This design was run with modified .lib files in place of the original ASAP7 PDK's. Gate delays, capacitances and power were changed (see the excerpt below), so these are not the results of the original ASAP7. The PDK's .lef, .gds and wire RC files are unchanged.

<file path="src/rtl/typing_judge.sv">
// typing_judge: game-logic back end for the letter-typing game.
//
// Holds up to SLOTS falling letters. Each slot stores its letter, column and
// row. Letters fall one row per game tick, are cleared when their key is typed,
// and expire as misses when they fall past the bottom row. Hit and miss scores
// are kept as two-digit BCD counters that wrap 99 -> 00.
//
// Ports:
//   clk_50      in   system clock, all logic on the rising edge
//   rst         in   synchronous active-high reset, highest priority
//   tick        in   one-cycle pulse, advance every active letter one row
//   pause       in   level, freezes falling, matching and acceptance
//   gen_valid   in   one-cycle pulse, new letter offered by the generator
//   gen_ascii   in   offered letter (0x41..0x5A)
//   gen_x       in   offered column, stored unmodified
//   gen_ready   out  combinational: a slot is free and the game is not paused
//   key_valid   in   one-cycle pulse, decoded key
//   key_ascii   in   key code, lower case folded to upper case
//   slot_active out  per-slot occupied flag
//   slot_ascii  out  slot i letter at [8i+7:8i]
//   slot_x      out  slot i column at [6i+5:6i]
//   slot_y      out  slot i row at [5i+4:5i], row 0 is the top
//   hit_h/l     out  BCD hit count, tens/units
//   miss_h/l    out  BCD miss count, tens/units
//   hit_pulse   out  high for the cycle after a matching key
//   miss_pulse  out  high for the cycle after a tick that expired any letter

module typing_judge #(
    parameter int SLOTS = 4,
    parameter int ROWS  = 30
) (
    input  logic                 clk_50,
    input  logic                 rst,
    input  logic                 tick,
    input  logic                 pause,
    input  logic                 gen_valid,
    input  logic [7:0]           gen_ascii,
    input  logic [5:0]           gen_x,
    output logic                 gen_ready,
    input  logic                 key_valid,
    input  logic [7:0]           key_ascii,
    output logic [SLOTS-1:0]     slot_active,
    output logic [8*SLOTS-1:0]   slot_ascii,
    output logic [6*SLOTS-1:0]   slot_x,
    output logic [5*SLOTS-1:0]   slot_y,
    output logic [3:0]           hit_h,
    output logic [3:0]           hit_l,
    output logic [3:0]           miss_h,
    output logic [3:0]           miss_l,
    output logic                 hit_pulse,
    output logic                 miss_pulse
);

    localparam logic [4:0] BOTTOM_ROW = 5'(ROWS - 1);

    logic [SLOTS-1:0] active_q;
    logic [7:0]       ascii_q [SLOTS];
    logic [5:0]       x_q     [SLOTS];
    logic [4:0]       y_q     [SLOTS];

    logic [7:0]       key_folded;
    logic             key_is_letter;
    logic             key_go;
    logic             tick_go;
    logic [SLOTS-1:0] win_oh;
    logic [4:0]       best_y;
    logic             win_found;
    logic             hit_now;
    logic [SLOTS-1:0] free_oh;
    logic             any_free;
    logic             accept;
    logic [SLOTS-1:0] expire;
    logic [3:0]       miss_count;
    logic [7:0]       hit_next;
    logic [7:0]       miss_next;

    // Adds a small increment (0..9) to a two-digit BCD value. The units digit
    // can carry at most once, and the tens digit wraps 9 -> 0 so the counter
    // runs modulo 100.
    function automatic logic [7:0] bcd_add(input logic [3:0] tens,
                                           input logic [3:0] units,
                                           input logic [3:0] inc);
        logic [4:0] sum;
        logic [3:0] tens_out;
        sum      = {1'b0, units} + {1'b0, inc};
        tens_out = tens;
        if (sum >= 5'd10) begin
            sum      = sum - 5'd10;
            tens_out = (tens == 4'd9) ? 4'd0 : tens + 4'd1;
        end
        return {tens_out, sum[3:0]};
    endfunction

    // Fold lower-case key codes onto upper case and flag real letters; any
    // other code is treated as no key at all.
    always_comb begin
        key_folded = key_ascii;
        if (key_ascii >= 8'h61 && key_ascii <= 8'h7A) begin
            key_folded = key_ascii - 8'h20;
        end
        key_is_letter = (key_folded >= 8'h41) && (key_folded <= 8'h5A);
        key_go        = key_valid && !pause && key_is_letter;
        tick_go       = tick && !pause;
    end

    // Pick the matching slot closest to the bottom. The strict greater-than
    // keeps the lowest index when two candidates share a row.
    always_comb begin
        win_oh    = '0;
        best_y    = '0;
        win_found = 1'b0;
        for (int i = 0; i < SLOTS; i++) begin
            if (key_go && active_q[i] && ascii_q[i] == key_folded &&
                (!win_found || y_q[i] > best_y)) begin
                win_oh    = '0;
                win_oh[i] = 1'b1;
                best_y    = y_q[i];
                win_found = 1'b1;
            end
        end
        hit_now = win_found;
    end

    // Lowest-index free slot from registered occupancy only, so a slot freed
    // this cycle is not reused until the next one.
    always_comb begin
        free_oh  = '0;
        any_free = 1'b0;
        for (int i = 0; i < SLOTS; i++) begin
            if (!active_q[i] && !any_free) begin
                free_oh[i] = 1'b1;
                any_free   = 1'b1;
            end
        end
        gen_ready = any_free && !pause;
        accept    = gen_valid && gen_ready;
    end

    // Letters sitting on the bottom row expire on a tick, unless the same
    // cycle's key claims them as a hit. Count them for a single BCD add.
    always_comb begin
        expire     = '0;
        miss_count = '0;
        for (int i = 0; i < SLOTS; i++) begin
            expire[i]  = tick_go && active_q[i] && (y_q[i] == BOTTOM_ROW) && !win_oh[i];
            miss_count = miss_count + {3'b000, expire[i]};
        end
        hit_next  = bcd_add(hit_h, hit_l, 4'd1);
        miss_next = bcd_add(miss_h, miss_l, miss_count);
    end

    // Slot storage. A newly accepted slot was free before the edge, so its
    // load never competes with a hit, an expiry or a fall on the same slot.
    always_ff @(posedge clk_50) begin
        if (rst) begin
            active_q <= '0;
            for (int i = 0; i < SLOTS; i++) begin
                ascii_q[i] <= '0;
                x_q[i]     <= '0;
                y_q[i]     <= '0;
            end
        end else begin
            for (int i = 0; i < SLOTS; i++) begin
                if (accept && free_oh[i]) begin
                    active_q[i] <= 1'b1;
                    ascii_q[i]  <= gen_ascii;
                    x_q[i]      <= gen_x;
                    y_q[i]      <= '0;
                end else if (win_oh[i] || expire[i]) begin
                    active_q[i] <= 1'b0;
                    y_q[i]      <= '0;
                end else if (tick_go && active_q[i]) begin
                    y_q[i] <= y_q[i] + 5'd1;
                end
            end
        end
    end

    // Score counters and the one-cycle event strobes.
    always_ff @(posedge clk_50) begin
        if (rst) begin
            hit_h      <= '0;
            hit_l      <= '0;
            miss_h     <= '0;
            miss_l     <= '0;
            hit_pulse  <= 1'b0;
            miss_pulse <= 1'b0;
        end else begin
            if (hit_now) begin
                {hit_h, hit_l} <= hit_next;
            end
            if (miss_count != 4'd0) begin
                {miss_h, miss_l} <= miss_next;
            end
            hit_pulse  <= hit_now;
            miss_pulse <= (miss_count != 4'd0);
        end
    end

    assign slot_active = active_q;

    for (genvar g = 0; g < SLOTS; g++) begin : g_out
        assign slot_ascii[8*g +: 8] = ascii_q[g];
        assign slot_x[6*g +: 6]     = x_q[g];
        assign slot_y[5*g +: 5]     = y_q[g];
    end

endmodule

</file>
<file path="config.mk">
export PLATFORM = asap7
export DESIGN_NAME = typing_judge
export DESIGN_NICKNAME = d
export VERILOG_FILES = /design/src/rtl/typing_judge.sv
export SDC_FILE = /design/constraint.sdc
export NUM_CORES = 1
export LEC_CHECK = 0
export ABC_AREA = 1
export BUFFER_PORTS_ARGS = -buffer_cell BUFx2_ASAP7_75t_R
export CAP_MARGIN = 20
export CORE_MARGIN = 2
export CORE_UTILIZATION = 59
export CORNER = TC
export CTS_CLUSTER_SIZE = 10
export DETAILED_ROUTE_END_ITERATION = 6
export HOLD_SLACK_MARGIN = 2.0
export PLACE_DENSITY = 0.9
export SLEW_MARGIN = 20
export SYNTH_ARGS = -nofsm -noshare
export SYNTH_HDL_FRONTEND = slang
export SYNTH_SLANG_ARGS = --single-unit
export TC_NLDM_LIB_FILES = /design/modified/asap7sc7p5t_AO_RVT_TT_nldm_211120.lib /design/modified/asap7sc7p5t_INVBUF_RVT_TT_nldm_220122.lib /design/modified/asap7sc7p5t_OA_RVT_TT_nldm_211120.lib /design/modified/asap7sc7p5t_SIMPLE_RVT_TT_nldm_211120.lib /design/modified/asap7sc7p5t_SEQ_RVT_TT_nldm_220123.lib
</file>
<file path="constraint.sdc">
# times in ps, capacitances in fF
create_clock -name clk_50 -period 1845 [get_ports clk_50]
set_input_delay 276.75 -clock clk_50 [delete_from_list [all_inputs] [get_ports clk_50]]
set_output_delay 276.75 -clock clk_50 [all_outputs]
set_load 2 [all_outputs]
</file>
<file path="asap7_excerpts/config.mk">
# From asap7/config.mk (excerpt)
# The design's config.mk overrides what is set with ?=.
export DONT_USE_CELLS          = *x1p*_ASAP7* *xp*_ASAP7*
export DONT_USE_CELLS          += SDF* ICG*
export MIN_ROUTING_LAYER       ?= M2
export MIN_CLK_ROUTING_LAYER   ?= M4
export MAX_ROUTING_LAYER       ?= M7
</file>
<file path="asap7_excerpts/tech.lef">
# From asap7/lef/asap7_tech_1x_201209.lef (excerpt)
LAYER M1
  TYPE ROUTING ;
  DIRECTION VERTICAL ;
  PITCH 0.036 ;
  WIDTH 0.018 ;
END M1
LAYER M2
  TYPE ROUTING ;
  DIRECTION HORIZONTAL ;
  WIDTH 0.018 ;
  PITCH 0.045 0.036 ;
END M2
LAYER M3
  TYPE ROUTING ;
  DIRECTION VERTICAL ;
  PITCH 0.036 ;
  WIDTH 0.018 ;
END M3
LAYER M4
  TYPE ROUTING ;
  DIRECTION HORIZONTAL ;
  PITCH 0.048 ;
  WIDTH 0.024 ;
END M4
LAYER M5
  TYPE ROUTING ;
  DIRECTION VERTICAL ;
  PITCH 0.048 ;
  WIDTH 0.024 ;
END M5
LAYER M6
  TYPE ROUTING ;
  DIRECTION HORIZONTAL ;
  PITCH 0.064 ;
  WIDTH 0.032 ;
END M6
LAYER M7
  TYPE ROUTING ;
  DIRECTION VERTICAL ;
  PITCH 0.064 ;
  WIDTH 0.032 ;
  TYPE ROUTING ;
  DIRECTION VERTICAL ;
END M7
# From asap7/lef/asap7sc7p5t_28_R_1x_220121a.lef (excerpt)
SITE asap7sc7p5t
  CLASS CORE ;
  SIZE 0.054 BY 0.270 ;
END asap7sc7p5t
</file>
<file path="asap7_excerpts/setRC.tcl">
# From asap7/setRC.tcl (excerpt)
# Resistance in kohm and capacitance in fF, per um of wire. Final timing uses extracted values instead.
set_layer_rc -layer M2 -resistance 4.62311E-02 -capacitance 1.84542E-01
set_layer_rc -layer M3 -resistance 3.63251E-02 -capacitance 1.53955E-01
set_layer_rc -layer M4 -resistance 2.03083E-02 -capacitance 1.89434E-01
set_layer_rc -layer M5 -resistance 1.93005E-02 -capacitance 1.71593E-01
set_layer_rc -layer M6 -resistance 1.18619E-02 -capacitance 1.76146E-01
set_layer_rc -layer M7 -resistance 1.25311E-02 -capacitance 1.47030E-01
set_wire_rc -signal -resistance 3.23151E-02 -capacitance 1.73323E-01
set_wire_rc -clock -resistance 5.13971E-02 -capacitance 1.44549E-01
</file>
<file path="asap7_excerpts/modified/cells.lib">
/* modified .lib (not the original values) */
/* Excerpt of the modified library that the flow read. It holds, for a selection of cell families,
   the type with the most total area after synthesis of run 1. It also covers part of the worst
   setup path after layout of run 1. Some of that path's arcs have their delay table, with only the
   index points near the path's slews and loads. Of an arc's conditions, only those that set its
   delay on the path are kept. The other tables are samples, cut to their first index points. All
   files have the units and conditions of the first. Everything else is left out. */
/* /design/modified/asap7sc7p5t_AO_RVT_TT_nldm_211120.lib (modified) */
library (asap7sc7p5t_AO_RVT_TT_nldm_211120) {
  delay_model : table_lookup;
  capacitive_load_unit (1,ff);
  leakage_power_unit : "1pW";
  time_unit : "1ps";
  voltage_unit : "1V";
  nom_voltage : 0.7;
  lu_table_template (delay_template_7x7_x1) {
    variable_1 : input_net_transition;
    variable_2 : total_output_net_capacitance;
  }
  cell (AO21x1_ASAP7_75t_R) {
    area : 0.08748;
    pin (Y) {
      direction : output;
      function : "(A1 * A2) + (B)";
      timing () {
        related_pin : "A2";
        timing_sense : positive_unate;
        timing_type : combinational;
        cell_rise (delay_template_7x7_x1) {
          index_1 ("20, 40");
          index_2 ("2.88, 5.76, 11.52");
          values ( \
            "34.2028, 47.0847, 72.6023", \
            "38.965, 51.9344, 77.4682" \
          );
        }
      }
    }
    pin (A1) {
      direction : input;
      capacitance : 0.417019;
      rise_capacitance : 0.417019;
      fall_capacitance : 0.410609;
    }
    pin (A2) {
      direction : input;
      capacitance : 0.427515;
      rise_capacitance : 0.427515;
      fall_capacitance : 0.427207;
    }
    pin (B) {
      direction : input;
      capacitance : 0.428053;
      rise_capacitance : 0.423382;
      fall_capacitance : 0.428053;
    }
  }
  cell (AO22x1_ASAP7_75t_R) {
    area : 0.13122;
    leakage_power () {
      value : 107.481;
    }
    pin (Y) {
      direction : output;
      function : "(A1 * A2) + (B1 * B2)";
    }
    pin (A1) {
      direction : input;
      capacitance : 0.279965;
      rise_capacitance : 0.279965;
      fall_capacitance : 0.279552;
    }
    pin (A2) {
      direction : input;
      capacitance : 0.306432;
      rise_capacitance : 0.303194;
      fall_capacitance : 0.306432;
    }
    pin (B1) {
      direction : input;
      capacitance : 0.297699;
      rise_capacitance : 0.297699;
      fall_capacitance : 0.293692;
    }
    pin (B2) {
      direction : input;
      capacitance : 0.317581;
      rise_capacitance : 0.317581;
      fall_capacitance : 0.317429;
    }
  }
}
/* /design/modified/asap7sc7p5t_INVBUF_RVT_TT_nldm_220122.lib (modified) */
library (asap7sc7p5t_INVBUF_RVT_TT_nldm_211120) {
  lu_table_template (delay_template_7x7_x1) {
    variable_1 : input_net_transition;
    variable_2 : total_output_net_capacitance;
  }
  power_lut_template (power_template_7x7_x1) {
    variable_1 : input_transition_time;
    variable_2 : total_output_net_capacitance;
  }
  cell (BUFx2_ASAP7_75t_R) {
    area : 0.0729;
    leakage_power () {
      value : 148.704;
    }
    pin (Y) {
      direction : output;
      function : "A";
      timing () {
        related_pin : "A";
        timing_sense : positive_unate;
        timing_type : combinational;
        cell_rise (delay_template_7x7_x1) {
          index_1 ("5, 10, 20");
          index_2 ("5.76, 11.52");
          values ( \
            "29.9919, 43.0732", \
            "32.0704, 45.0739", \
            "35.6347, 48.6351" \
          );
        }
      }
    }
    pin (A) {
      direction : input;
      capacitance : 0.416738;
      rise_capacitance : 0.416738;
      fall_capacitance : 0.416699;
    }
  }
  cell (INVx1_ASAP7_75t_R) {
    area : 0.04374;
    leakage_power () {
      value : 50.6472;
    }
    pin (Y) {
      direction : output;
      function : "!A";
      timing () {
        related_pin : "A";
        timing_sense : negative_unate;
        timing_type : combinational;
        cell_fall (delay_template_7x7_x1) {
          index_1 ("5, 10, 20, 40, 80");
          index_2 ("1.44, 2.88, 5.76");
          values ( \
            "5.28962, 8.2392, 14.1269", \
            "6.40055, 9.34718, 15.214", \
            "8.42581, 11.5931, 17.4491", \
            "11.2282, 15.4874, 22.0809", \
            "14.9423, 20.9139, 29.6998" \
          );
        }
      }
      internal_power () {
        related_pin : "A";
        rise_power (power_template_7x7_x1) {
          index_1 ("5, 10, 20");
          index_2 ("0.72, 1.44");
          values ( \
            "0.128871, 0.132242", \
            "0.123211, 0.126392", \
            "0.121227, 0.123238" \
          );
        }
      }
    }
    pin (A) {
      direction : input;
      capacitance : 0.421551;
      rise_capacitance : 0.421551;
      fall_capacitance : 0.42136;
    }
  }
}
/* /design/modified/asap7sc7p5t_OA_RVT_TT_nldm_211120.lib (modified) */
library (asap7sc7p5t_OA_RVT_TT_nldm_211120) {
  lu_table_template (delay_template_7x7_x1) {
    variable_1 : input_net_transition;
    variable_2 : total_output_net_capacitance;
  }
  cell (OAI21x1_ASAP7_75t_R) {
    area : 0.11664;
    leakage_power () {
      value : 149.891;
    }
    pin (Y) {
      direction : output;
      function : "(!A1 * !A2) + (!B)";
      timing () {
        related_pin : "A2";
        timing_sense : negative_unate;
        timing_type : combinational;
        cell_rise (delay_template_7x7_x1) {
          index_1 ("5, 10, 20");
          index_2 ("1.44, 2.88, 5.76, 11.52");
          values ( \
            "8.16435, 11.6539, 18.5701, 32.392", \
            "9.01164, 12.5136, 19.4478, 33.2667", \
            "10.6694, 14.1708, 21.1111, 34.9089" \
          );
        }
      }
    }
    pin (A1) {
      direction : input;
      capacitance : 0.956664;
      rise_capacitance : 0.956664;
      fall_capacitance : 0.943463;
    }
    pin (A2) {
      direction : input;
      capacitance : 0.819147;
      rise_capacitance : 0.819147;
      fall_capacitance : 0.819083;
    }
    pin (B) {
      direction : input;
      capacitance : 1.07559;
      rise_capacitance : 1.07375;
      fall_capacitance : 1.07559;
    }
  }
}
/* /design/modified/asap7sc7p5t_SIMPLE_RVT_TT_nldm_211120.lib (modified) */
library (asap7sc7p5t_SIMPLE_RVT_TT_nldm_211120) {
  lu_table_template (delay_template_7x7_x1) {
    variable_1 : input_net_transition;
    variable_2 : total_output_net_capacitance;
  }
  power_lut_template (power_template_7x7_x1) {
    variable_1 : input_transition_time;
    variable_2 : total_output_net_capacitance;
  }
  cell (AND3x1_ASAP7_75t_R) {
    area : 0.08748;
    leakage_power () {
      value : 117.889;
    }
    pin (Y) {
      direction : output;
      function : "(A * B * C)";
      timing () {
        related_pin : "A";
        timing_sense : positive_unate;
        timing_type : combinational;
        cell_rise (delay_template_7x7_x1) {
          index_1 ("5, 10");
          index_2 ("0.72, 1.44, 2.88");
          values ( \
            "14.2371, 16.6956, 20.9002", \
            "15.0794, 17.5687, 21.725" \
          );
        }
      }
    }
    pin (A) {
      direction : input;
      capacitance : 0.524882;
      rise_capacitance : 0.524301;
      fall_capacitance : 0.524882;
    }
    pin (B) {
      direction : input;
      capacitance : 0.492183;
      rise_capacitance : 0.492183;
      fall_capacitance : 0.48158;
    }
    pin (C) {
      direction : input;
      capacitance : 0.491538;
      rise_capacitance : 0.491538;
      fall_capacitance : 0.479957;
    }
  }
  cell (FAx1_ASAP7_75t_R) {
    area : 0.20412;
    leakage_power () {
      value : 231.286;
    }
    pin (CON) {
      direction : output;
      function : "(!A * !B) + (!A * !CI) + (!B * !CI)";
    }
    pin (SN) {
      direction : output;
      function : "(A * B * !CI) + (A * !B * CI) + (!A * B * CI) + (!A * !B * !CI)";
      timing () {
        related_pin : "CON";
        timing_sense : negative_unate;
        timing_type : combinational_rise;
        when : "(!A * !B * CI)";
        cell_rise (delay_template_7x7_x1) {
          index_1 ("20, 40");
          index_2 ("0.72, 1.44");
          values ( \
            "17.8154, 22.5555", \
            "23.4571, 29.4855" \
          );
        }
      }
    }
    pin (A) {
      direction : input;
      capacitance : 1.42503;
      rise_capacitance : 1.42217;
      fall_capacitance : 1.42503;
    }
    pin (B) {
      direction : input;
      capacitance : 1.55743;
      rise_capacitance : 1.55677;
      fall_capacitance : 1.55743;
    }
    pin (CI) {
      direction : input;
      capacitance : 1.16568;
      rise_capacitance : 1.16399;
      fall_capacitance : 1.16568;
    }
  }
  cell (NAND2x1_ASAP7_75t_R) {
    area : 0.08748;
    leakage_power () {
      value : 78.4625;
    }
    pin (Y) {
      direction : output;
      function : "(!A) + (!B)";
      internal_power () {
        related_pin : "B";
        rise_power (power_template_7x7_x1) {
          index_1 ("5, 10");
          index_2 ("0.72, 1.44");
          values ( \
            "0.20359, 0.211688", \
            "0.19558, 0.201926" \
          );
        }
      }
    }
    pin (A) {
      direction : input;
      capacitance : 0.663423;
      rise_capacitance : 0.663423;
      fall_capacitance : 0.639161;
    }
    pin (B) {
      direction : input;
      capacitance : 0.663522;
      rise_capacitance : 0.662525;
      fall_capacitance : 0.663522;
    }
  }
  cell (NAND3x1_ASAP7_75t_R) {
    area : 0.16038;
    pin (Y) {
      direction : output;
      function : "(!A) + (!B) + (!C)";
      timing () {
        related_pin : "A";
        timing_sense : negative_unate;
        timing_type : combinational;
        cell_fall (delay_template_7x7_x1) {
          index_1 ("5, 10");
          index_2 ("1.44, 2.88");
          values ( \
            "6.28206, 9.09517", \
            "7.30172, 10.0995" \
          );
        }
      }
    }
    pin (A) {
      direction : input;
      capacitance : 0.866699;
      rise_capacitance : 0.865968;
      fall_capacitance : 0.866699;
    }
    pin (B) {
      direction : input;
      capacitance : 0.844421;
      rise_capacitance : 0.844421;
      fall_capacitance : 0.808804;
    }
    pin (C) {
      direction : input;
      capacitance : 0.80936;
      rise_capacitance : 0.80936;
      fall_capacitance : 0.770379;
    }
  }
  cell (NOR2x1_ASAP7_75t_R) {
    area : 0.08748;
    leakage_power () {
      value : 59.9058;
    }
    pin (Y) {
      direction : output;
      function : "(!A * !B)";
      timing () {
        related_pin : "A";
        timing_sense : negative_unate;
        timing_type : combinational;
        cell_rise (delay_template_7x7_x1) {
          index_1 ("5, 10");
          index_2 ("0.72, 1.44, 2.88");
          values ( \
            "9.59102, 12.4904, 18.2021", \
            "11.1448, 14.0671, 19.8085" \
          );
        }
      }
    }
    pin (A) {
      direction : input;
      capacitance : 0.700952;
      rise_capacitance : 0.67462;
      fall_capacitance : 0.700952;
    }
    pin (B) {
      direction : input;
      capacitance : 0.712026;
      rise_capacitance : 0.712026;
      fall_capacitance : 0.710297;
    }
  }
  cell (OR3x1_ASAP7_75t_R) {
    area : 0.08748;
    leakage_power () {
      value : 56.3083;
    }
    pin (Y) {
      direction : output;
      function : "(A) + (B) + (C)";
      timing () {
        related_pin : "A";
        timing_sense : positive_unate;
        timing_type : combinational;
        cell_rise (delay_template_7x7_x1) {
          index_1 ("5, 10");
          index_2 ("0.72, 1.44, 2.88");
          values ( \
            "8.51501, 10.4736, 14.1956", \
            "9.58746, 11.5423, 15.2703" \
          );
        }
      }
    }
    pin (A) {
      direction : input;
      capacitance : 0.437717;
      rise_capacitance : 0.437717;
      fall_capacitance : 0.436165;
    }
    pin (B) {
      direction : input;
      capacitance : 0.409266;
      rise_capacitance : 0.40089;
      fall_capacitance : 0.409266;
    }
    pin (C) {
      direction : input;
      capacitance : 0.409478;
      rise_capacitance : 0.40032;
      fall_capacitance : 0.409478;
    }
  }
  cell (XOR2x2_ASAP7_75t_R) {
    area : 0.16038;
    leakage_power () {
      value : 241.688;
    }
    pin (Y) {
      direction : output;
      function : "(A * !B) + (!A * B)";
      timing () {
        related_pin : "A";
        timing_sense : negative_unate;
        timing_type : combinational;
        when : "B";
        cell_rise (delay_template_7x7_x1) {
          index_1 ("10, 20");
          index_2 ("1.44, 2.88");
          values ( \
            "31.7702, 35.3468", \
            "34.8309, 38.3693" \
          );
        }
      }
    }
    pin (A) {
      direction : input;
      capacitance : 0.782711;
      rise_capacitance : 0.713275;
      fall_capacitance : 0.782711;
    }
    pin (B) {
      direction : input;
      capacitance : 0.826226;
      rise_capacitance : 0.826226;
      fall_capacitance : 0.819686;
    }
  }
}
/* /design/modified/asap7sc7p5t_SEQ_RVT_TT_nldm_220123.lib (modified) */
library (asap7sc7p5t_SEQ_RVT_TT_nldm_220123) {
  lu_table_template (delay_template_7x7) {
    variable_1 : input_net_transition;
    variable_2 : total_output_net_capacitance;
  }
  power_lut_template (passive_power_template_7x1) {
    variable_1 : input_transition_time;
  }
  cell (DFFHQNx1_ASAP7_75t_R) {
    area : 0.2916;
    leakage_power () {
      value : 190.682;
    }
    pin (QN) {
      direction : output;
      function : "IQN";
      timing () {
        related_pin : "CLK";
        timing_sense : non_unate;
        timing_type : rising_edge;
        cell_rise (delay_template_7x7) {
          index_1 ("5, 10");
          index_2 ("0.72, 1.44, 2.88");
          values ( \
            "42.6659, 47.1002, 54.3224", \
            "44.2363, 48.6756, 55.8993" \
          );
        }
      }
    }
    pin (CLK) {
      direction : input;
      capacitance : 0.43201;
      rise_capacitance : 0.431765;
      fall_capacitance : 0.43201;
      internal_power () {
        when : "(!D * !QN)";
        fall_power (passive_power_template_7x1) {
          index_1 ("5, 10");
          values ( \
            "0.636959, 0.63315" \
          );
        }
      }
    }
    pin (D) {
      direction : input;
      capacitance : 0.508528;
      rise_capacitance : 0.508528;
      fall_capacitance : 0.505692;
    }
    ff (IQN,IQNN) {
      clocked_on : "CLK";
      next_state : "!D";
    }
  }
}
</file>
Results with the modified .lib:
; ---- After elaboration in Yosys (flattened, before gate mapping)
; Memories as Yosys holds them, arrays and structs flattened.
; Cells that the tools add are included.
[word_totals]
reg_bits = 22
memories = 3
input_bits = 28
mem_bits_rw = 76
output_inout_bits = 99
[memory_table]
columns = memory, words, word_bits, rd, rd_ports_with_merged_regs, write_ports, line_no
row1 = ascii_q, 4, 8, 4, 0, 4, 57  ; logic [7:0] ascii_q [SLOTS];
row2 = x_q, 4, 6, 4, 0, 4, 58  ; logic [5:0] x_q [SLOTS];
row3 = y_q, 4, 5, 4, 0, 4, 59  ; logic [4:0] y_q [SLOTS];
[classes]
bitwise = 20
n_mux = 101
n_lt_le_gt_ge = 9
addsub = 14
n_eq_ne = 10
n_reduce_logical = 64
[ops]
columns = operator, count
row1 = two-way mux 5 bit, 15
row2 = two-way mux 1 bit, 70
row3 = two-way mux 8 bit, 5
row4 = logical AND 1 bit, 37
row5 = == test 8 bit, 4
row6 = two-way mux 4 bit, 6
row7 = two-way mux 6 bit, 4
row8 = "adder 5 x 1 -> 5 bit, second input constant", 4
row9 = "== test 5 bit, second input constant", 4
row10 = bitwise OR 1 bit, 20
row11 = "greater-or-equal comparator 8 x 7 -> 1 bit, second input constant", 2
row12 = "<= comparator 8 x 7 -> 1 bit, second input constant", 2
row13 = greater-than comparator 5 bit, 3
row14 = zero test 1 bit, 13
row15 = "greater-or-equal comparator 5 x 4 -> 1 bit, second input constant", 2
row16 = "adder 4 x 1 -> 4 bit, second input constant", 2
row17 = "== test 4 bit, second input constant", 2
row18 = nonzero test 2 bit, 4
row19 = "subtractor 4 bit, second input constant", 2
row20 = "subtractor 8 x 6 -> 8 bit, second input constant", 1
row21 = logical OR 1 bit, 7
row22 = "adder 4 x 1 -> 5 bit, second input constant", 1
row23 = adder 4 x 4 -> 5 bit, 1
row24 = adder 3 x 1 -> 4 bit, 1
row25 = 5 further kinds, 6

; ---- Longest topological paths before layout
; Gate-level depths: netlist of run 1.
[depth]
word_depth = 30
mapped_depth = 50

; ---- Least setup slack after synthesis of run 1
; Ideal clock, no wire load.
[synth_path]
path_kind = input-to-reg
from = in key_ascii[0]
to = reg miss_l[2]
path_slack_ps = 941.9
arrival_ps = 883.7
setup_time_ps = 19.4
stages = 45
path_cell_list = BUFx6f NAND2x1 INVx1 OAI21x1 NAND3x1 INVx1 NAND3x1 OAI21x1 INVx2 OAI21x1 NAND2x1 OAI21x1 NAND2x1 NAND2x1 INVx2 NAND3x2 INVx2 OAI21x1 (+9 left out) OAI21x1 INVx2 OR3x1 NAND2x1 INVx1 FAx1 OR2x2 NAND3x1 INVx1 FAx1 FAx1 INVx1 NAND2x1 AO21x1 NAND2x1 XOR2x2 NAND2x1 AOI21x1
[synth_between]
elab_chain_cells = 29
[synth_lines]
columns = item, line_no
row1 = "start, declared", 41  ; input logic [7:0] key_ascii,
row2 = greater-or-equal comparator 8 x 7 -> 1 bit / <= comparator 8 x 7 -> 1 bit (equally long branches), 98  ; if (key_ascii >= 8'h61 && key_ascii <= 8'h7A) begin
row3 = logical AND 1 bit, 98
row4 = two-way mux 8 bit (*), 98
row5 = greater-or-equal comparator 8 x 7 -> 1 bit / <= comparator 8 x 7 -> 1 bit (equally long branches), 101  ; key_is_letter = (key_folded >= 8'h41) && (key_folded <= 8'h5A);
row6 = logical AND 1 bit, 101
row7 = logical AND 1 bit, 102  ; key_go = key_valid && !pause && key_is_letter;
row8 = logical AND 1 bit (2 in a row), 113  ; if (key_go && active_q[i] && ascii_q[i] == key_folded &&
row9 = two-way mux 5 bit / two-way mux 1 bit (equally long branches), 113
row10 = (+12 left out), --
row11 = zero test 1 bit, 145  ; expire[i] = tick_go && active_q[i] && (y_q[i] == BOTTOM_ROW) && !win_oh[i];
row12 = logical AND 1 bit, 145
row13 = adder 1 x 1 -> 2 bit, 146  ; miss_count = miss_count + {3'b000, expire[i]};
row14 = adder 2 x 1 -> 3 bit, 146
row15 = adder 3 x 1 -> 4 bit (*), 146
row16 = adder 4 x 4 -> 5 bit, 85  ; sum = {1'b0, units} + {1'b0, inc};
row17 = subtractor 4 bit / greater-or-equal comparator 5 x 4 -> 1 bit (equally long branches), "88, 87"
row18 = two-way mux 4 bit, 87  ; if (sum >= 5'd10) begin
row19 = "end signal, assigned", 193  ; {miss_h, miss_l} <= miss_next;
row20 = "end, declared", 49  ; output logic [3:0] miss_l,
; Every way passes the cells marked *; elsewhere a longest branch is shown, timed or not.
; A chain may end at the register's enable or synchronous reset.

; ---- Worst setup path in the final report of run 1
[layout_path]
from = in key_ascii[2]
to = reg miss_l[2]
; Same word-level chain as after synthesis.

; ---- Use of the excerpt's cells after synthesis of run 1
[synth_cells_by_type]
columns = cell_type, count, total_area_um2
row1 = DFFHQNx1, 98, 28.577
row2 = NAND2x1, 123, 10.760
row3 = INVx1, 204, 8.923
row4 = AO22x1, 63, 8.267
row5 = OAI21x1, 56, 6.532
row6 = BUFx2, 70, 5.103
row7 = NAND3x1, 25, 4.010
row8 = XOR2x2, 21, 3.368
row9 = OR3x1, 30, 2.624
row10 = AO21x1, 21, 1.837
row11 = AND3x1, 16, 1.400
row12 = NOR2x1, 16, 1.400
row13 = FAx1, 3, 0.612
row14 = other types (29), 161, 17.729
row15 = all cells, 907, 101.141

; ---- Cell delays on the worst setup path of the routed design of run 1
; Extracted parasitics: loads include the wires, and delays are computed at the effective capacitance, not at the whole load.
[layout_path_start]
path_kind = input-to-reg
port_arrival_ps = 276.8
[layout_arcs]
columns = cell_type, pins, edge_in_out, wire_delay_in_ps, in_slew_ps, fanout, output_load_fF, cell_delay_ps, out_arrival_ps
row1 = BUFx2, A to Y, rise to rise, 0.0, 0.1, 12, 9.52, 35.5, 312.3
row2 = INVx1, A to Y, rise to fall, 2.4, 54.7, 3, 1.95, 14.3, 328.9
row3 = NAND2x1, A to Y, fall to rise, 0.1, 16.6, 1, 1.09, 11.1, 340.1
row4 = OAI21x1, A1 to Y, rise to fall, 0.1, 12.3, 6, 4.44, 12.2, 352.4
row5 = INVx2, A to Y, fall to rise, 0.8, 21.2, 7, 5.58, 12.9, 366.1
row6 = NAND3x2, B to Y, rise to fall, 0.5, 18.5, 2, 2.51, 9.2, 375.8
row7 = INVx2, A to Y, fall to rise, 0.3, 11.4, 1, 0.96, 4.8, 380.9
row8 = NAND3x1, A to Y, rise to fall, 0.1, 4.7, 2, 1.63, 6.5, 387.5
row9 = OAI21x1, A2 to Y, fall to rise, 0.2, 10.9, 2, 2.30, 11.2, 398.9
row10 = INVx2, A to Y, rise to fall, 0.1, 17.0, 2, 1.75, 6.0, 405.0
row11 = OAI21x1, A2 to Y, fall to rise, 0.2, 6.6, 6, 4.94, 16.4, 421.6
row12 = NAND2x1, B to Y, rise to fall, 1.1, 32.0, 3, 2.33, 12.9, 435.7
row13 = (+23 left out), --, --, --, --, --, --, --, --
row14 = NAND3x1, A to Y, fall to rise, 0.2, 13.5, 2, 1.49, 11.0, 759.1
row15 = INVx1, A to Y, rise to fall, 0.2, 18.1, 1, 1.60, 8.4, 767.7
row16 = FAx1, B to CON, fall to rise, 0.0, 9.6, 1, 1.27, 28.5, 796.2
row17 = FAx1, CI to CON, rise to fall, 0.1, 45.2, 2, 1.30, 32.1, 828.4
row18 = FAx1, CON to SN, fall to rise, 0.0, 37.9, 1, 0.50, 21.0, 849.5
row19 = INVx1, A to Y, rise to fall, 0.0, 34.7, 2, 1.76, 11.3, 860.8
row20 = NAND2x1, B to Y, fall to rise, 0.1, 12.9, 3, 2.06, 11.5, 872.4
row21 = AO21x1, A2 to Y, rise to rise, 0.1, 28.3, 3, 3.14, 37.2, 909.7
row22 = NAND2x1, B to Y, rise to fall, 0.3, 36.5, 2, 2.07, 13.0, 923.0
row23 = XOR2x2, A to Y, fall to rise, 0.1, 18.3, 1, 0.75, 32.6, 955.7
row24 = NAND2x1, A to Y, rise to fall, 0.1, 9.1, 1, 0.94, 6.3, 962.1
row25 = AOI21x1, A1 to Y, fall to rise, 0.1, 11.1, 1, 0.54, 11.7, 973.9
[layout_path_end]
arrival_ps = 973.9
required_ps = 1904.6
path_slack_ps = 930.7

Results with the modified .lib:
==> key figures, run 1 <==
Run status
  – Outcome: completed

STA
  – Final period util: a little under 50%
  – RSZ-0062 raised after global routing: false
  – Worst Skew: 5.82 ps
  – Worst-margin pin slew: roughly 140 ps
  – Final Max Slew Viols: 0
  – Fmax achieved: 1090 MHz
  – Min Tclk post-route: approximately 910 ps
  – Endpoints failing setup: 0
  – Setup Total Neg Slack: 0 ps
  – Final Hold Viols: 0
  – Relative slew margins: 57.1%

Yosys
  – Top post-synthesis cells by count: 204 x INVx1, 123 x NAND2x1, 98 x DFFHQNx1
  – Synth area leader: DFFHQNx1
  – Synth top area cells: DFFHQNx1 28%, NAND2x1 11%, INVx1 8.8%
  – Post-synthesis net count: 938
  – Ys flop type: DFFHQNx1
  – Synthesized area: between 100 and 150 um^2
  – Seq/Total Area, Yosys: 28.3%
  – Seq cells post-synth: between 90 and 100
  – Area share of fa/ha/maj cells after synthesis: less than 1%
  – Largest family of logic cells by synthesized area: simple AND/OR/NAND/NOR gates
  – Most common cell in the netlist: INVx1
  – Yosys warns: 1
  – Yosys top cell area share: ~28%
  – Post-synthesis instance total: 907
  – Compound-Gate Fraction of Synth Area: roughly a fifth
  – Async set or reset register ratio after synthesis: 0%
  – Syn Area/Cell: 0.112 um^2
  – Simple-gate area share of the yosys netlist: 28.1%
  – Xor/xnor cell area share of the yosys netlist: 3.83%
  – Unique cell type count in the Yosys netlist: 42

GRT
  – Largest net degree at the start of global routing: 20
  – First-pass GRT wire length: 3.47 mm
  – Vias in the first global route: approximately 6800
  – Remaining global-route overflow: 0
  – GRT Util Overall: 9.32%

Critical path
  – R2R depth: between 40 and 50
  – WP data required: 1905 ps
  – Crit-path max FO: 12
  – R2R Setup Slk: 1107 ps
  – Worst path slowest cell: FAx1
  – CP Capture Type: flop
  – CP startpoint: key_ascii[2]
  – Startpoint Class: input pin
  – Worst R2R Start: y_q[0][1]
  – Cell seen most often among critical-path stages: NAND2x1
  – Reg-to-Reg End: miss_l[2]
  – Critical path class: input pin to flop
  – CP Data Arrival Time: 974 ps
  – CP max stage delay: between 100 and 150 ps

CTS
  – H-tree depth: 3
  – Worst-Skew Late Latency: 75 ps
  – CTS Sinks: 98
  – Reg clk slew, reported paths: 34 ps
  – Setup bufs post-CTS: 0
  – TritonCTS clock tree: built
  – Clock root buffer master: BUFx4
  – # hold bufs at CTS: 0
  – Post-cts sizing count: 0
  – Clock Path Buffers: 2
  – Clock buffer count from CTS: 9

Placed design
  – DP Area: ~110 um^2
  – Routability congestion estimate: 0.578
  – Post-placement cell count: between 1000 and 1500
  – Port buffer count: 125
  – DP HPWL: 1.79 mm

Flow run
  – MaxCap Viol Count: 0

Finish
  – Post-Layout Cell Count: 1054
  – Synth-to-Final Area Change: 6.73%
  – Filler cells: just under 900
  – Fin area: 108 um^2
  – N_diodes: 0
  – Share of layout cells above drive strength 1: 26.5%
  – Nets: 986

Power and ir drop
  – Cell-internal power: 85.3 uW
  – Sw power: 31.2 uW
  – P per Cell Area: 1080 nW/um^2
  – Power Total: about 120 uW
  – Seq pwr share: 61.6%
  – Switching share of power: 26.8%
  – Maximum vdd drop: 0.418 mV
  – Comb pwr share: 11.2%
  – Pleak: 94.5 nW
  – Clock Power Share: 27.2%

Routing
  – Post-Route WL: 2.23 mm
  – TritonRoute pass-1 iters: 4
  – Post-DR vias/cell: ~7
  – Drt first-iter violations: 117
  – DRC Markers: 0
  – Detail Route Antenna Nets: 0
  – WL/cell: 2.12 um
  – DR vias: about 7400

Min path
  – Worst Hold Launch: miss_h[1]
  – Hold Path Sink: miss_h[1]
  – Worst min path class: flop to flop
  – WHS Path Cells: 1

Die
  – Core ar.: about 170 um^2
  – Row count: 47
  – Die Footprint: 292 um^2
  – Die Ht: 17.1 um
  – DIE WIDTH: 17.1 um
  – I/O Pins: 127
  – Initial Utilization: between 60% and 70%
worst max path at each step:
stage | depth (start not counted) | slack (ps) | endpoint
3_5_place_dp | 46 | 862 | miss_l[2]
3_3_place_gp | 46 | 873 | miss_l[2]
6_report | 46 | 931 | miss_l[2]
5_1_grt | 44 | 902 | miss_l[2]
2_1_floorplan | 45 | 942 | miss_l[2]
4_1_cts | 46 | 939 | miss_l[2]
stage by stage:
stage / setup WS (ps) / hold WS (ps) / utilization [%]
CTS: 939 / 46.0 / 65.4
global route: 902 / 48.2 / 65.4
global placement: 873 / 46.4 / 64.0
detailed placement: 862 / 47.7 / 64.0
floorplan: 942 / 44.9 / -
finish: 931 / 46.0 / 65.4
metal layers:
metal | part of all wire [%] | wire length, um | up-vias | track usage, %
M7 | 0 | 0 | - | 0
M6 | 0 | 0 | 0 | 0
M5 | 3.7 | 83 | 0 | 2.40
M4 | 13 | 292 | 89 | 4.15
M3 | 49 | 1090 | 521 | 19.4
M2 | 34 | 766 | 3885 | 19.2
M1 | - | - | 2899 | -
worst max-delay path: cells and delay by family:
kind / cells / cell delay, ps
simple gates: 17 / 190
fa+ha+maj: 3 / 189
buf+inv: 15 / 139
compound gates: 10 / 136
xor+xnor: 1 / 33
cell families after synthesis:
kind of cell,Yosys count
buffers and inverters,333
AND/OR/NAND/NOR,276
AO/OA/AOI/OAI,173
flip-flops,98
XOR/XNOR,24
adder cells (fa/ha/maj),3
registers in the layout (all words and copies together) (netlist names):
register,count
x_q,24
slot_active,4
ascii_q,32
miss_l,4
miss_h,4
hit_l,4
hit_pulse,1
miss_pulse,1
y_q,20
hit_h,4
cells in the final DEF, fill, tap and decap left out, types with 2 or more instances in the layout:
cell and instances:
AND2x2 4, AND3x1 16, AND4x1 6, AND4x2 2, AND5x1 6, AO21x1 21
AO22x1 63, AOI21x1 3, BUFx2 125, BUFx4 9, CKINVDCx6p67 2, DFFHQNx1 98
FAx1 3, INVx1 205, INVx2 36, INVx3 5, NAND2x1 123, NAND2x2 12
NAND3x1 25, NAND3x2 3, NOR2x1 16, NOR2x2 5, OA211x2 14, OAI21x1 56
OAI22x1 14, OR2x2 6, OR3x1 30, OR4x1 11, OR5x1 7, XOR2x2 21
final cells by class:
class | count | area, um^2 | share of cell area, %
Multi-Input combinational cell | 476 | 53.8 | 49.8
Sequential cell | 98 | 28.6 | 26.5
Inverter | 245 | 11.4 | 10.6
Timing Repair Buffer | 125 | 9.11 | 8.44
Tap cell | 94 | 2.74 | 2.54
Clock inverter | 7 | 1.41 | 1.31
Clock buffer | 9 | 0.919 | 0.851
power groups by stage:
stage / Sequential (mW) / Clock (mW) / Combinational [mW]
floorplan: 0.0747 / 0 / 0.0107
finish: 0.0718 / 0.0317 / 0.0131
global route: 0.0718 / 0.0336 / 0.0138
global placement: 0.0749 / 0 / 0.0128
detailed placement: 0.0750 / 0 / 0.0130
CTS: 0.0718 / 0.0318 / 0.0130
Power figures use the tool's default switching activity.
==> run 2, diff against run 1 <==
--- a/config.mk
+++ b/config.mk
@@ -9,12 +9,12 @@
 export BUFFER_PORTS_ARGS = -buffer_cell BUFx2_ASAP7_75t_R
 export CAP_MARGIN = 20
 export CORE_MARGIN = 2
-export CORE_UTILIZATION = 59
+export CORE_UTILIZATION = 58
 export CORNER = TC
 export CTS_CLUSTER_SIZE = 10
 export DETAILED_ROUTE_END_ITERATION = 6
 export HOLD_SLACK_MARGIN = 2.0
-export PLACE_DENSITY = 0.9
+export PLACE_DENSITY = 0.89
 export SLEW_MARGIN = 20
 export SYNTH_ARGS = -nofsm -noshare
 export SYNTH_HDL_FRONTEND = slang
==> constraint.sdc (replaced) <==
# times in ps, capacitances in fF
create_clock -name clk_50 -period 880 [get_ports clk_50]
set_input_delay 132 -clock clk_50 [delete_from_list [all_inputs] [get_ports clk_50]]
set_output_delay 132 -clock clk_50 [all_outputs]
set_load 2 [all_outputs]
Results with the modified .lib:
==> run 2 against run 1 <==
Compared with the run above:
- utilization shrank 1.5 points
- cell count grew 0.19%
- register-to-register slack lost 970 ps
- clock skew grew 0.45 ps
- highest routed layer unchanged
- first-iteration DRC count grew 7.7%
- largest cell class unchanged
- total power grew 120%
==> key figures, run 2 (synthesis gave the netlist of run 1 again) <==
Finish
  – Nets: 986 (unchanged)
  – Synth-to-Final Area Change: 7.44% (was 6.73%)
  – Most common cell after layout, fill and taps aside: INVx1 (unchanged)
  – Most frequent cells in the layout: 204 x INVx1, 125 x BUFx2, 123 x NAND2x1, 98 x DFFHQNx1, 63 x AO22x1 (was 205 x INVx1, 125 x BUFx2, 123 x NAND2x1, 98 x DFFHQNx1, 63 x AO22x1)
  – Top Registers: ascii_q x32, x_q x24, y_q x20 (unchanged)
  – Biggest register: ascii_q (unchanged)
  – N_diodes: 0 (unchanged)
  – Fin area: 109 um^2 (was 108 um^2)
  – Share of layout cells above drive strength 1: 26.6% (was 26.5%)
  – Largest register FFs: 32 (unchanged)

Die
  – DIE WIDTH: 17.2 um (was 17.1 um)
  – I/O Pins: 127 (unchanged)
  – Die Footprint: 296 um^2 (was 292 um^2)
  – Initial Utilization: 59.5% (was 61.2%)
  – Row count: 48 (was 47)
  – Core ar.: 170 um^2 (was 165 um^2)
  – Die Ht: 17.2 um (was 17.1 um)

STA
  – Endpoints failing setup: 0 (unchanged)
  – Final period util: 87.5%
  – Setup Total Neg Slack: 0 ps (unchanged)
  – Worst-margin pin slew: 137 ps (about the same)
  – Min Tclk post-route: 770 ps
  – WHS: 46.1 ps (was 46.0 ps)
  – Worst Skew: 6.27 ps (was 5.82 ps)
  – Final Max Slew Viols: 0 (unchanged)
  – RSZ-0062 raised after global routing: false (unchanged)
  – Final Hold Viols: 0 (unchanged)
  – Fmax achieved: approximately 1300 MHz
  – Setup WS post-layout: 110 ps (was 931 ps)
  – Relative slew margins: 57.2% (was 57.1%)

CTS
  – CTS Sinks: 98 (unchanged)
  – Clock Path Buffers: 2 (unchanged)
  – Setup bufs post-CTS: 0 (unchanged)
  – Clock root buffer master: BUFx4 (unchanged)
  – Clock buffer count from CTS: 9 (unchanged)
  – TritonCTS clock tree: built (unchanged)
  – # hold bufs at CTS: 0 (unchanged)
  – Post-cts sizing count: 0 (unchanged)
  – Worst-Skew Late Latency: 76 ps (was 75 ps)
  – Reg clk slew, reported paths: 34 ps (about the same)
  – H-tree depth: 3 (unchanged)

Power and ir drop
  – Clock Power Share: 29.4% (was 27.2%)
  – Seq pwr share: 59.7% (was 61.6%)
  – Maximum vdd drop: 1.11 mV (was 0.418 mV)
  – P per Cell Area: 2320 nW/um^2 (was 1080 nW/um^2)
  – Switching share of power: 26.6% (was 26.8%)
  – Pleak: 95.2 nW (was 94.5 nW)
  – Sw power: 67.0 uW (was 31.2 uW)
  – Cell-internal power: 185 uW (was 85.3 uW)
  – Comb pwr share: 10.9% (was 11.2%)

Routing
  – Post-DR vias/cell: 6.95 (was 7.02)
  – Drt first-iter violations: 126 (was 117)
  – Post-Route WL: 2.22 mm (was 2.23 mm)
  – DRC Markers: 0 (unchanged)
  – DR vias: 7337 (was 7394)
  – Detail Route Antenna Nets: 0 (unchanged)
  – WL/cell: 2.10 um (was 2.12 um)
  – TritonRoute pass-1 iters: 4 (unchanged)

GRT
  – Remaining global-route overflow: 0 (unchanged)
  – GRT Util Overall: 8.98% (was 9.32%)
  – First-pass GRT wire length: 3.46 mm (was 3.47 mm)
  – Largest net degree at the start of global routing: 20 (unchanged)
  – Vias in the first global route: 6762 (was 6844)

Critical path
  – R2R depth: 46 (was 45)
  – Crit-path max FO: 12 (unchanged)
  – Startpoint Class: input pin (unchanged)
  – Critical path class: input pin to flop (unchanged)
  – Cell seen most often among critical-path stages: NAND2x1 (unchanged)
  – CP Capture Type: flop (unchanged)
  – CP Data Arrival Time: 830 ps (was 974 ps)
  – CP max stage delay: 107 ps (about the same)
  – Reg-to-Reg End: miss_l[2] (unchanged)
  – Worst R2R Start: slot_active[0] (was y_q[0][1])
  – R2R Setup Slk: 137 ps (was 1107 ps)
  – WP data required: 939 ps (was 1905 ps)
  – Worst path slowest cell: FAx1 (unchanged)

Flow run
  – MaxCap Viol Count: 0 (unchanged)

Placed design
  – Routability congestion estimate: 0.583 (was 0.578)
  – DP Area: 106 um^2 (about the same)
  – Setup WS pre-CTS: 41.1 ps (was 862 ps)
  – DP HPWL: 1.79 mm (about the same)
  – Port buffer count: 125 (unchanged)

Run status
  – Outcome: completed (unchanged)

Min path
  – Worst Hold Launch: y_q[2][3] (was miss_h[1])
  – Hold Path Sink: y_q[2][3] (was miss_h[1])
  – WHS Path Cells: 1 (unchanged)
  – Worst min path class: flop to flop (unchanged)
[run 2: how the worst max path moves through the flow]
stage / end / cells after the start / startpoint / slack, ps
floorplan: miss_l[2] / 45 / key_ascii[0] / 122
global placement: miss_l[2] / 44 / key_ascii[2] / 54
detailed placement: miss_l[2] / 46 / key_ascii[2] / 41
CTS: miss_l[2] / 46 / key_ascii[4] / 119
global route: miss_l[2] / 44 / key_ascii[2] / 84
finish: miss_l[2] / 46 / key_ascii[2] / 110
[run 2: layout make-up]
type                       count  area, um^2
timing repair buffer         125        9.11
tap                           96        2.80
inverter                     245        11.4
fill                         916        61.4
clock buffer                  10        1.24
sequential                    98        28.6
multi-input combinational    476        53.8
clock inverter                 6        1.75
[run 2: per-layer routing]
metal / routed length, um / global-route usage (%) / share of wire (%)
M2: 786 / 19.0 / 35
M3: 1050 / 17.9 / 47
M4: 301 / 4.53 / 14
M5: 80 / 2.15 / 3.6
M6: 0 / 0 / 0
M7: 0 / 0 / 0
[run 2: critical path: cells and delay by family]
family          cells  cell delay, ps
simple gates       17             190
fa+ha+maj           3             189
compound gates     10             137
buf+inv            15             138
xor+xnor            1              33
[run 2: power by group through the flow]
stage	registers, mW	logic [mW]	clock network [mW]
5_1_grt	0.151	0.0291	0.0785
4_1_cts	0.150	0.0274	0.0748
2_1_floorplan	0.157	0.0224	0
3_5_place_dp	0.157	0.0273	0
3_3_place_gp	0.157	0.0269	0
6_report	0.150	0.0275	0.0741
[run 2: through the flow]
step,util (%),power [mW],cells
finish,63.9,0.252,1056
global route,63.9,0.258,1056
CTS,63.9,0.253,1056
detailed placement,62.1,0.184,1040
global placement,62.1,0.184,1040
floorplan,-,0.179,907
==> run 3, diff against run 2 <==
--- a/config.mk
+++ b/config.mk
@@ -9,12 +9,12 @@
 export BUFFER_PORTS_ARGS = -buffer_cell BUFx2_ASAP7_75t_R
 export CAP_MARGIN = 20
 export CORE_MARGIN = 2
-export CORE_UTILIZATION = 58
+export CORE_UTILIZATION = 35
 export CORNER = TC
 export CTS_CLUSTER_SIZE = 10
 export DETAILED_ROUTE_END_ITERATION = 6
 export HOLD_SLACK_MARGIN = 2.0
-export PLACE_DENSITY = 0.89
+export PLACE_DENSITY = 0.61
 export SLEW_MARGIN = 20
 export SYNTH_ARGS = -nofsm -noshare
 export SYNTH_HDL_FRONTEND = slang
Results with the modified .lib:
==> run 3 against run 2 <==
Compared with the run above:
- register-to-register slack gained 5 ps
- sequential power is essentially flat
- critical path depth is the same
- cell count grew 2.7%
- utilization shrank 25 points
- via count shrank 0.60%
- critical endpoint unchanged
==> key figures, run 3 (synthesis gave the netlist of run 1 again) <==
CTS
  – Clock Path Buffers: 2 (unchanged)
  – Setup bufs post-CTS: 0 (unchanged)
  – Clock root buffer master: BUFx4 (unchanged)
  – Reg clk slew, reported paths: 36 ps (was 34 ps)
  – Post-cts sizing count: 0 (unchanged)
  – Clock buffer count from CTS: 9 (unchanged)
  – H-tree depth: 3 (unchanged)
  – TritonCTS clock tree: built (unchanged)
  – CTS Sinks: 98 (unchanged)
  – Worst-Skew Late Latency: 80 ps (was 76 ps)
  – # hold bufs at CTS: 0 (unchanged)

Critical path
  – CP Capture Type: flop (unchanged)
  – Critical path class: input pin to flop (unchanged)
  – CP max stage delay: 108 ps (was 107 ps)
  – Startpoint Class: input pin (unchanged)
  – CP Data Arrival Time: 826 ps (was 830 ps)
  – Crit-path max FO: 12 (unchanged)
  – WP data required: 940 ps (was 939 ps)
  – Worst path slowest cell: FAx1 (unchanged)
  – Cell seen most often among critical-path stages: NAND2x1 (unchanged)

STA
  – Final period util: 87.0% (was 87.5%)
  – Final Max Slew Viols: 0 (unchanged)
  – Worst-margin pin slew: 139 ps (was 137 ps)
  – Worst Skew: 9.00 ps (was 6.27 ps)
  – Min Tclk post-route: 766 ps (was 770 ps)
  – WHS: 44.8 ps (was 46.1 ps)
  – Fmax achieved: 1310 MHz (was 1300 MHz)
  – Endpoints failing setup: 0 (unchanged)
  – RSZ-0062 raised after global routing: false (unchanged)
  – Final Hold Viols: 0 (unchanged)
  – Setup Total Neg Slack: 0 ps (unchanged)
  – Setup WS post-layout: 114 ps (was 110 ps)
  – Relative slew margins: 56.4% (was 57.2%)

Die
  – DIE WIDTH: 21.0 um (was 17.2 um)
  – Die Footprint: 441 um^2 (was 296 um^2)
  – Initial Utilization: 35.7% (was 59.5%)
  – Core ar.: 283 um^2 (was 170 um^2)
  – I/O Pins: 127 (unchanged)
  – Die Ht: 21.0 um (was 17.2 um)
  – Row count: 62 (was 48)

Finish
  – Top Registers: ascii_q x32, x_q x24, y_q x20 (unchanged)
  – Share of layout cells above drive strength 1: 26.6% (unchanged)
  – Biggest register: ascii_q (unchanged)
  – Final Core Density: 38.7% (was 63.9%)
  – Largest register FFs: 32 (unchanged)
  – Most frequent cells in the layout: 204 x INVx1, 125 x BUFx2, 123 x NAND2x1, 98 x DFFHQNx1, 63 x AO22x1 (unchanged)
  – N_diodes: 0 (unchanged)
  – Post-Layout Cell Count: 1084 (was 1056)
  – Synth-to-Final Area Change: 8.38% (was 7.44%)
  – Fin area: 110 um^2 (was 109 um^2)
  – Most common cell after layout, fill and taps aside: INVx1 (unchanged)
  – Nets: 986 (unchanged)

Placed design
  – Port buffer count: 125 (unchanged)
  – DP HPWL: 1.96 mm (was 1.79 mm)
  – Setup WS pre-CTS: 39.5 ps (was 41.1 ps)
  – Routability congestion estimate: 0.588 (was 0.583)
  – DP Area: 106 um^2 (about the same)
  – Post-placement cell count: 1068 (was 1040)

Routing
  – Drt first-iter violations: 135 (was 126)
  – Wl on M2: 969 um (was 786 um)
  – TritonRoute pass-1 iters: 4 (unchanged)
  – Detail Route Antenna Nets: 0 (unchanged)
  – M3 WL: 1.11 mm (was 1.05 mm)
  – DR vias: 7293 (was 7337)
  – WL/cell: 2.25 um (was 2.10 um)
  – M4 routed WL: 291 um (was 301 um)
  – Post-Route WL: 2.44 mm (was 2.22 mm)
  – DRC Markers: 0 (unchanged)
  – Post-DR vias/cell: 6.73 (was 6.95)

GRT
  – Vias in the first global route: 6593 (was 6762)
  – First-pass GRT wire length: 3.68 mm (was 3.46 mm)
  – Remaining global-route overflow: 0 (unchanged)
  – GRT Util Overall: 6.70% (was 8.98%)
  – Largest net degree at the start of global routing: 20 (unchanged)

Power and ir drop
  – Pleak: 95.4 nW (was 95.2 nW)
  – Power Total: 257 uW (was 252 uW)
  – P per Cell Area: 2340 nW/um^2 (was 2320 nW/um^2)
  – Maximum vdd drop: 0.938 mV (was 1.11 mV)

Flow run
  – MaxCap Viol Count: 0 (unchanged)

Run status
  – Outcome: completed (unchanged)

Min path
  – Worst min path class: flop to flop (unchanged)
run 3: cell count changes in the layout (fill, tap and decap cells not counted):
cell / delta
CKINVDCx11: -1
INVx13: +1
INVx2: -1
CKINVDCx10: +1
run 3: worst paths after layout:
check / start / end / slack, ps / depth (start not counted)
worst max-delay path: key_ascii[2] / miss_l[2] / 114 / 46
worst min-delay path: miss_h[1] / miss_h[1] / 45 / 1
worst max register to register: slot_active[0] / miss_l[2] / 142 / 46
worst min register to register: miss_h[1] / miss_h[1] / 45 / 1
run 3: power breakdown:
| part | internal, mW | switching [mW] | total (mW) |
|---|---|---|---|
| Clock | 0.0276 | 0.0513 | 0.0789 |
| Sequential | 0.148 | 0.00191 | 0.150 |
| Combinational | 0.0103 | 0.0172 | 0.0276 |
| Total | 0.186 | 0.0704 | 0.257 |
run 3: worst max-delay path: cells and delay by family:
family | cells | cell delay [ps]
AO/OA/AOI/OAI | 10 | 135
XOR/XNOR | 1 | 33
AND/OR/NAND/NOR | 17 | 189
buffers and inverters | 15 | 139
adder cells (fa/ha/maj) | 3 | 188
run 3: metal layers:
layer / part of all wire (%) / track usage (%) / up-vias
M5: 2.5 / 1.32 / 0
M3: 46 / 12.9 / 423
M4: 12 / 3.63 / 78
M6: 0 / 0 / 0
M2: 40 / 14.8 / 3893
M7: 0 / 0 / -
M1: - / - / 2899
run 3: area by class of cell:
cell class	instances	area (um^2)
clock buffer	10	1.24
clock inverter	6	1.88
fill	1444	173
inverter	245	11.4
multi-input combinational	476	53.8
sequential	98	28.6
tap	124	3.62
timing repair buffer	125	9.11
